--- src/rtl/pipe_stage_reg.sv ---
// Pipeline stage register: valid/ready handshake, two-entry skid buffer,
// synchronous flush with NOP injection and a saturating stall counter.
module pipe_stage_reg #(
  parameter int unsigned      WIDTH     = 16,
  parameter logic [WIDTH-1:0] NOP_VALUE = WIDTH'(16'h1000)
) (
  input  logic             clk,
  input  logic             rst,
  input  logic             in_valid,
  output logic             in_ready,
  input  logic [WIDTH-1:0] in_data,
  output logic             out_valid,
  input  logic             out_ready,
  output logic [WIDTH-1:0] out_data,
  input  logic             flush,
  output logic [1:0]       occupancy,
  output logic [15:0]      stall_cycles
);

  localparam int unsigned STALL_W   = 16;
  localparam logic [STALL_W-1:0] STALL_MAX = 16'hFFFF;

  // Occupancy doubles as the state encoding.
  typedef enum logic [1:0] {
    EMPTY = 2'd0,
    ONE   = 2'd1,
    FULL  = 2'd2
  } state_t;

  state_t           state;
  logic [WIDTH-1:0] main_data;
  logic [WIDTH-1:0] skid_data;
  logic             in_fire;
  logic             out_fire;

  // Handshake qualifiers use only registered ready/valid, so no comb path
  // from out_ready to in_ready.
  assign in_fire   = in_valid & in_ready;
  assign out_fire  = out_valid & out_ready;

  // The main entry is kept at NOP_VALUE whenever it is invalid, so out_data
  // is a plain register output.
  assign out_data  = main_data;
  assign occupancy = 2'(state);

  // Stall counter: counts cycles a valid payload waits on downstream.
  always_ff @(posedge clk or negedge rst) begin
    if (!rst) begin
      stall_cycles <= '0;
    end else if (out_valid && !out_ready && (stall_cycles != STALL_MAX)) begin
      stall_cycles <= stall_cycles + STALL_W'(1);
    end
  end

  // Stage state machine: main/skid storage, valid and in_ready registers.
  always_ff @(posedge clk or negedge rst) begin
    if (!rst) begin
      state     <= EMPTY;
      main_data <= NOP_VALUE;
      skid_data <= NOP_VALUE;
      out_valid <= 1'b0;
      in_ready  <= 1'b1;
    end else if (flush) begin
      // Held payloads and any payload offered this cycle are dropped.
      state     <= EMPTY;
      main_data <= NOP_VALUE;
      skid_data <= NOP_VALUE;
      out_valid <= 1'b0;
      in_ready  <= 1'b1;
    end else begin
      case (state)
        EMPTY: begin
          if (in_fire) begin
            main_data <= in_data;
            out_valid <= 1'b1;
            state     <= ONE;
            in_ready  <= 1'b1;
          end
        end
        ONE: begin
          if (in_fire && out_fire) begin
            main_data <= in_data;
          end else if (in_fire) begin
            skid_data <= in_data;
            state     <= FULL;
            in_ready  <= 1'b0;
          end else if (out_fire) begin
            main_data <= NOP_VALUE;
            out_valid <= 1'b0;
            state     <= EMPTY;
            in_ready  <= 1'b1;
          end
        end
        FULL: begin
          if (out_fire) begin
            main_data <= skid_data;
            skid_data <= NOP_VALUE;
            state     <= ONE;
            in_ready  <= 1'b1;
          end
        end
        default: begin
          state     <= EMPTY;
          main_data <= NOP_VALUE;
          skid_data <= NOP_VALUE;
          out_valid <= 1'b0;
          in_ready  <= 1'b1;
        end
      endcase
    end
  end

endmodule

--- config.mk ---
export PLATFORM = ihp-sg13g2
export DESIGN_NAME = pipe_stage_reg
export DESIGN_NICKNAME = d
export VERILOG_FILES = /design/src/rtl/pipe_stage_reg.sv
export SDC_FILE = /design/constraint.sdc
export NUM_CORES = 1
export LEC_CHECK = 0
export BUFFER_PORTS_ARGS = -buffer_cell sg13g2_buf_2
export CAP_MARGIN = 20
export CORE_UTILIZATION = 55
export DETAILED_ROUTE_END_ITERATION = 10
export PLACE_DENSITY_LB_ADDON = 0.05
export SETUP_SLACK_MARGIN = 0.5
export SYNTH_ARGS = -nofsm -noshare
export SYNTH_HDL_FRONTEND = slang
export SYNTH_SLANG_ARGS = --single-unit
--- constraint.sdc ---
create_clock -name clk -period 1.3 [get_ports clk]
set_input_delay 0.26 -clock clk [delete_from_list [all_inputs] [get_ports clk]]
set_output_delay 0.26 -clock clk [all_outputs]
set_load 0.005 [all_outputs]
==> impl_metrics.py, run 1 <==
metrics = {
    "status": {
        "outcome": "finished, final reports clean",
    },
    "timing": {
        "timing.final.max_slew_violations": 0,
        "hold_violations": 0,
        "timing.final.crit_period_ns": 1.084,
        "rsz0062_at_grt": "true",
        "worstMarginPinSlew_ns": 0.2249,
        "fin_worst_skew_ns": 0.009339,
        "fanout_violations": 0,
        "fmax_mhz": 922.9,
        "relSlewSlack_pct": 91.03,
        "setup-tns-final_ns": 0,
        "setup_viol": 0,
        "fin_crit_sh_pct": 83.35,
    },
    "place": {
        "gp_congestion": 0.4810,
        "dpl_cell_area_sq_mm": 0.005588,
        "io_buffers": 56,
        "dp_hpwl_microns": 6906,
    },
    "setup_path": {
        "reg2regPathDepth": 7,
        "critPathTopFamily": "buffers and inverters",
        "worstSetupStartpointType": "flip-flop",
        "r2r_slack_ns": 0.22,
        "max_stage_delay_ns": 0.21,
        "worstPathArrival_ns": 1.20,
        "timing.rr.start": "out_valid",
        "path_buf_inv": 3,
        "cp_max_fo": 4,
        "crit_required_ns": 1.41,
        "cp_slowest_cell": "dfrbpq_2",
        "timing.rr.end": "out_data[7]",
        "crit_type": "flip-flop to flip-flop",
        "end_kind": "flip-flop",
        "cp_cell_sequence": "buf_1, and2_2, buf_2, a21oi_2, buf_8, o21ai_1, mux2_1",
    },
    "logic_synthesis": {
        "avgSynthCellArea_sq_um": 18.82,
        "ys_seq_elements": 52,
        "netlist.area_leader.share_pct": 51.26,
        "postSynthCellCount": 264,
        "seq_area_frac_synth_pct": 51.26,
        "yosysWarnings": 1,
        "synth_comb_area_leader": "simple AND/OR/NAND/NOR gates",
        "synth_area_sq_mm": 0.004970,
        "yosysUniqueCellTypes": 34,
        "synth-compound-area-share_pct": 7.593,
        "synth_area_leaders": "dfrbpq_1 51%, mux2_1 12%, nand2_1 3.9%",
        "synth_top_cell_by_area": "dfrbpq_1",
        "synth_mux_area_share_pct": 14.06,
        "synthSimpleGateAreaFrac_pct": 20.96,
        "synth-xor-area-share_pct": 0.5842,
        "synth_top_flop_cell": "dfrbpq_1",
        "syn-num-nets": 285,
    },
    "drt": {
        "wl_per_cell_microns": 25.80,
        "firstDrtPassIters": 4,
        "wl_metal2_microns": 6326,
        "via_per_inst": 5.876,
        "wirelength_microns": 11220,
        "metal3_length_microns": 4348,
        "vias": 2556,
        "drc_errors": 0,
        "drt_iter0_markers": 197,
        "ant_nets": 0,
        "wl_metal4_microns": 547,
    },
    "floorplanning": {
        "dieArea_sq_mm": 0.01691,
        "initial_core_util_pct": 57.93,
        "nWellTaps": 0,
        "io-pin-count": 57,
        "core_area_sq_mm": 0.008578,
        "fp.dieW_microns": 130.1,
        "dieHeight_microns": 130.1,
        "rows": 24,
    },
    "power": {
        "ir_drop_mv": 4.673,
        "p_seq_share_pct": 62.9,
        "p_int_w": 0.003186,
        "p_switching_w": 0.0008192,
        "p_sw_share_pct": 20.45,
        "power_w": 0.004005,
        "p_clk_share_pct": 16.2,
        "combinationalPowerShare_pct": 20.9,
        "power_leakage_nw": 169.2,
        "power_density_mw_per_mm2": 588.0,
    },
    "grt": {
        "grt_util_all_layers_pct": 8.295,
        "grt_pass1_vias": 2492,
        "grt_max_degree": 9,
        "gr-total-overflow": 0,
        "antenna_found_initial": 0,
        "grt_pass1_wl_microns": 16080,
    },
    "clock_tree": {
        "clk_latency_ns": 0.24,
        "cts_sinks": 52,
        "clockBufferDepth": 2,
        "cts_hold_buf": 0,
        "cts_root_buffer": "buf_4",
        "htree_levels": 3,
        "numCtsBuffers": 9,
        "tritoncts": "done",
        "clk_pin_slew_worst_paths_ns": 0.05,
    },
    "min_path": {
        "hold_end": "occupancy[0]",
        "hold_class": "primary input to flip-flop",
        "hp-start": "flush",
        "holdPathStages": 2,
    },
    "layout": {
        "area_delta_synth_final_pct": 37.06,
        "fillCellCount": 333,
        "final_nets": 451,
        "drive_above_1_share_pct": 39.77,
        "antenna_cells": 0,
        "fin_area_sq_mm": 0.006811,
    },
    "flow_run": {
        "maxCapViolations": 0,
    },
}
-- cells by family after synthesis --
group / after synthesis
AND/OR/NAND/NOR: 112
flip-flops: 52
AO/OA/AOI/OAI: 39
multiplexers: 38
buffers and inverters: 21
XOR/XNOR: 2
-- power groups by stage --
stage	clock (W)	sequential, W	combinational [W]
finish	0.000647	0.00252	0.000838
global placement	0	0.00256	0.000546
floorplan	0	0.00254	0.000334
detailed placement	0	0.00256	0.000555
global route	0.000721	0.00253	0.000912
CTS	0.000655	0.00251	0.000696
-- layout by cell type (no fill, tap or decap), drive strengths merged --
cell type	instances
buf	180
dfrbpq	52
mux2	38
nand2	28
o21ai	21
nand3	20
and2	19
a21oi	14
inv	12
nor2	11
nor2b	6
nand4	4
nor3	4
and3	4
or3	3
a21o	3
nand3b	3
and4	3
nand2b	3
nor4	2
or2	2
xor2	1
a22oi	1
xnor2	1
-- flip-flops by register name (all words and copies together) (netlist names) --
| register | cells |
|---|---|
| in_ready | 1 |
| occupancy | 2 |
| out_data | 16 |
| out_valid | 1 |
| skid_data | 16 |
| stall_cycles | 16 |
-- how the worst max path moves through the flow --
stage,start,endpoint,depth (start not counted)
2_1_floorplan,in_valid,out_data[10],5
3_3_place_gp,out_ready,skid_data[4],6
3_5_place_dp,in_valid,skid_data[0],6
4_1_cts,out_valid,skid_data[0],5
5_1_grt,out_valid,out_data[7],7
6_report,out_valid,out_data[7],7
-- worst reg2reg max path, delay by kind of cell (launching register included) --
family,cells,stage delay [ns]
AOI/OAI and AO/OA,2,0.20
buffers and inverters,3,0.29
DFF,1,0.21
muxes,1,0.13
and+or+nand+nor,1,0.13
-- cell usage after synthesis (5+ instances only) --
cell type and count:
mux2_2 5, a21oi_1 12, nand2_1 27, nand3_1 20, dfrbpq_1 52, inv_1 8
mux2_1 33, and2_1 19, nor2_1 9, o21ai_1 21
-- metal layers --
layer | part of all wire [%] | global-route usage, %
Metal2 | 56 | 23.05
Metal3 | 39 | 11.64
Metal4 | 4.9 | 0
Metal5 | 0 | 0
-- layout make-up --
type,count,area (sq um),share of cell area (%)
Sequential cell,52,2598,38.15
Clock inverter,4,21.77,0.3197
Inverter,8,50.80,0.7459
Timing Repair Buffer,168,1725,25.33
Clock buffer,12,152.4,2.238
Multi-Input combinational cell,191,2263,33.22
-- through the flow --
stage          util, %  instances  setup slack [ns]  hold slack, ns
2_1_floorplan        -        264            0.2209          0.2845
3_3_place_gp     65.14        339           0.06322          0.2930
3_5_place_dp     65.14        339           0.01924          0.2937
4_1_cts          74.20        401            0.2791          0.2059
5_1_grt          79.40        435            0.1562          0.2043
6_report         79.40        435            0.2165          0.2240
-- repair_timing --
item                       CTS  global route
setup endpoints to repair   72            88
pin swaps                   16            36
setup buffers               46            34
resized for setup           46            37
Note: power is estimated with default switching activity, not from simulation.
==> inputs of run 2 (changes only) <==
--- a/config.mk
+++ b/config.mk
@@ -5,6 +5,7 @@
 export SDC_FILE = /design/constraint.sdc
 export NUM_CORES = 1
 export LEC_CHECK = 0
+export ABC_AREA = 1
 export BUFFER_PORTS_ARGS = -buffer_cell sg13g2_buf_2
 export CAP_MARGIN = 20
 export CORE_UTILIZATION = 55
==> constraint.sdc (replaced) <==
create_clock -name clk -period 1 [get_ports clk]
set_input_delay 0.2 -clock clk [delete_from_list [all_inputs] [get_ports clk]]
set_output_delay 0.2 -clock clk [all_outputs]
set_load 0.005 [all_outputs]
==> run 2 against run 1 <==
Effect of this change: the flow now finishes with violations (negative setup slack); via count grew 16%; non-clock buffer count grew 23; critical path depth grew 4; die area shrank 3.3%; sequential power grew 50%; design area grew 8.5%; highest routed layer unchanged.
==> impl_metrics.py, run 2 <==
metrics = {
    "status": {
        "outcome": "finished with violations",
        "violations": "negative setup slack",
    },
    "place": {
        "dp_cells": 437,
        "gp_congestion": 0.4870,
        "io_buffers": 56,
        "dp_hpwl_microns": 7632,
    },
    "timing": {
        "setup_viol": 51,
        "fanout_violations": 0,
        "fin_crit_sh_pct": 168.7,
        "hold_violations": 0,
        "fin_worst_skew_ns": 0.008857,
        "fin_ws_ns": -0.6868,
        "timing.final.max_slew_violations": 0,
        "setup-tns-final_ns": -12.19,
        "relSlewSlack_pct": 91.96,
        "rsz0062_at_grt": "true",
        "worstMarginPinSlew_ns": 0.2017,
        "timing.final.crit_period_ns": 1.687,
        "fmax_mhz": 592.9,
    },
    "layout": {
        "post-route-util_pct": 87.91,
        "final_cell_mix": "80 x buf_1, 72 x buf_2, 43 x nand2_2",
        "layoutNonFillerInstCount": 511,
        "final_common_cell": "buf_1",
        "drive_above_1_share_pct": 43.64,
        "antenna_cells": 0,
        "fillCellCount": 258,
        "area_delta_synth_final_pct": 55.60,
        "final_nets": 527,
    },
    "floorplanning": {
        "dieHeight_microns": 127.9,
        "dieArea_sq_mm": 0.01636,
        "io-pin-count": 57,
        "rows": 24,
        "nWellTaps": 0,
        "core_area_sq_mm": 0.008404,
        "initial_core_util_pct": 56.50,
        "fp.dieW_microns": 127.9,
    },
    "clock_tree": {
        "clockBufferDepth": 2,
        "numCtsBuffers": 9,
        "cts_root_buffer": "buf_4",
        "tritoncts": "done",
        "clk_latency_ns": 0.23,
        "cts_hold_buf": 0,
        "htree_levels": 3,
        "clk_pin_slew_worst_paths_ns": 0.06,
        "cts_sinks": 52,
    },
    "drt": {
        "firstDrtPassIters": 4,
        "via_per_inst": 5.802,
        "wl_per_cell_microns": 25.12,
        "ant_nets": 0,
        "drc_errors": 0,
        "vias": 2965,
        "wirelength_microns": 12830,
        "drt_iter0_markers": 247,
    },
    "setup_path": {
        "crit_required_ns": 1.11,
        "worstSetupStartpointType": "flip-flop",
        "timing.rr.start": "stall_cycles[4]",
        "worstPathArrival_ns": 1.80,
        "reg2regPathDepth": 11,
        "end_kind": "flip-flop",
        "cp_max_fo": 8,
        "crit_path_start": "stall_cycles[4]",
        "crit_type": "flip-flop to flip-flop",
    },
    "power": {
        "p_int_w": 0.005623,
        "combinationalPowerShare_pct": 39.3,
        "power_leakage_nw": 141.4,
        "ir_drop_mv": 15.76,
        "p_seq_share_pct": 49.2,
        "p_clk_share_pct": 11.5,
        "power_density_mw_per_mm2": 1038,
        "p_sw_share_pct": 26.68,
        "p_switching_w": 0.002046,
    },
    "grt": {
        "grt_pass1_vias": 2826,
        "grt_util_all_layers_pct": 9.500,
        "antenna_found_initial": 0,
        "grt_max_degree": 9,
        "gr-total-overflow": 0,
        "grt_pass1_wl_microns": 17570,
    },
    "logic_synthesis": {
        "seq_area_frac_synth_pct": 53.66,
        "synth_area_leaders": "dfrbpq_1 54%, nand2_1 8.7%, o21ai_1 6.7%",
        "ys_top_cells_by_count": "57 x nand2_1, 52 x dfrbpq_1, 43 x inv_1",
        "synth_top_cell_by_area": "dfrbpq_1",
        "avgSynthCellArea_sq_um": 14.98,
        "synth_most_common_cell": "nand2_1",
        "yosysWarnings": 1,
        "yosysUniqueCellTypes": 23,
        "synth_area_sq_mm": 0.004748,
        "netlist.area_leader.share_pct": 53.66,
        "postSynthCellCount": 317,
        "ys_seq_elements": 52,
        "syn-num-nets": 338,
        "synth_top_flop_cell": "dfrbpq_1",
    },
    "min_path": {
        "hp-start": "in_data[5]",
        "hold_class": "primary input to flip-flop",
        "holdPathStages": 3,
    },
    "flow_run": {
        "maxCapViolations": 0,
    },
}
[run 2: layout make-up]
| type | count | area [sq um] | share of cell area [%] |
|---|---|---|---|
| flip-flops and latches | 52 | 2600 | 35.19 |
| repair buffers | 191 | 2288 | 30.97 |
| multi-input cells | 208 | 2061 | 27.90 |
| inverters | 44 | 264.9 | 3.585 |
| clock buffers | 12 | 152.4 | 2.063 |
| clock inverters | 4 | 21.77 | 0.2947 |
[run 2: worst max-delay path, stage by stage, from the launching register on]
cell	delay [ns]
dfrbpq_2	0.21
nand2_2	0.07
nor2_2	0.09
nand4_1	0.20
nor3_2	0.16
nand3_1	0.16
nor3_2	0.11
nand3_1	0.16
buf_2	0.15
nand2_2	0.11
nand2_1	0.09
nand2_1	0.05
[run 2: metrics by stage]
stage	cell area [sq um]	power, W	worst slack, ns	hold WS [ns]
floorplan	4964	0.004747	-0.4173	0.2700
global placement	5988	0.005531	-0.2613	0.2751
detailed placement	5988	0.005575	-0.3116	0.2793
CTS	6998	0.007244	-0.3189	0.1276
global route	7388	0.007977	-0.8484	0.1270
finish	7388	0.007669	-0.6868	0.1331
[run 2: worst paths after layout]
path | slack, ns | end
max | -0.69 | stall_cycles[7]
min | 0.13 | skid_data[5]
max reg2reg | -0.69 | stall_cycles[7]
min reg2reg | 0.30 | out_data[3]
max in group asynchronous | 0.51 | stall_cycles[15]
min in group asynchronous | 0.23 | out_data[0]
[run 2: kinds of logic after synthesis]
| family | count (synthesis) | share of synthesized area [%] |
|---|---|---|
| flops | 52 | 53.66 |
| buf+inv | 57 | 7.376 |
| compound gates | 59 | 12.18 |
| simple gates | 144 | 25.26 |
| xor+xnor | 5 | 1.529 |
[run 2: metal layers]
layer | share of wire [%] | track usage [%] | up-vias | wire, microns
Metal1 | - | - | 1464 | -
Metal2 | 55 | 25.70 | 1368 | 7028
Metal3 | 38 | 13.51 | 133 | 4896
Metal4 | 7.1 | 0.2921 | 0 | 910
Metal5 | 0 | 0 | - | 0
[run 2: timing repair]
action | CTS | global route
endpoints found under the setup margin | 113 | 88
setup buffers | 38 | 20
resized for setup | 88 | 45
pin swaps | 18 | 15
[run 2: power groups by stage]
stage | Clock, W | Combinational, W | Sequential, W
floorplan | 0 | 0.000968 | 0.00378
global placement | 0 | 0.00178 | 0.00376
detailed placement | 0 | 0.00180 | 0.00377
CTS | 0.000863 | 0.00264 | 0.00374
global route | 0.000945 | 0.00323 | 0.00380
finish | 0.000879 | 0.00302 | 0.00377
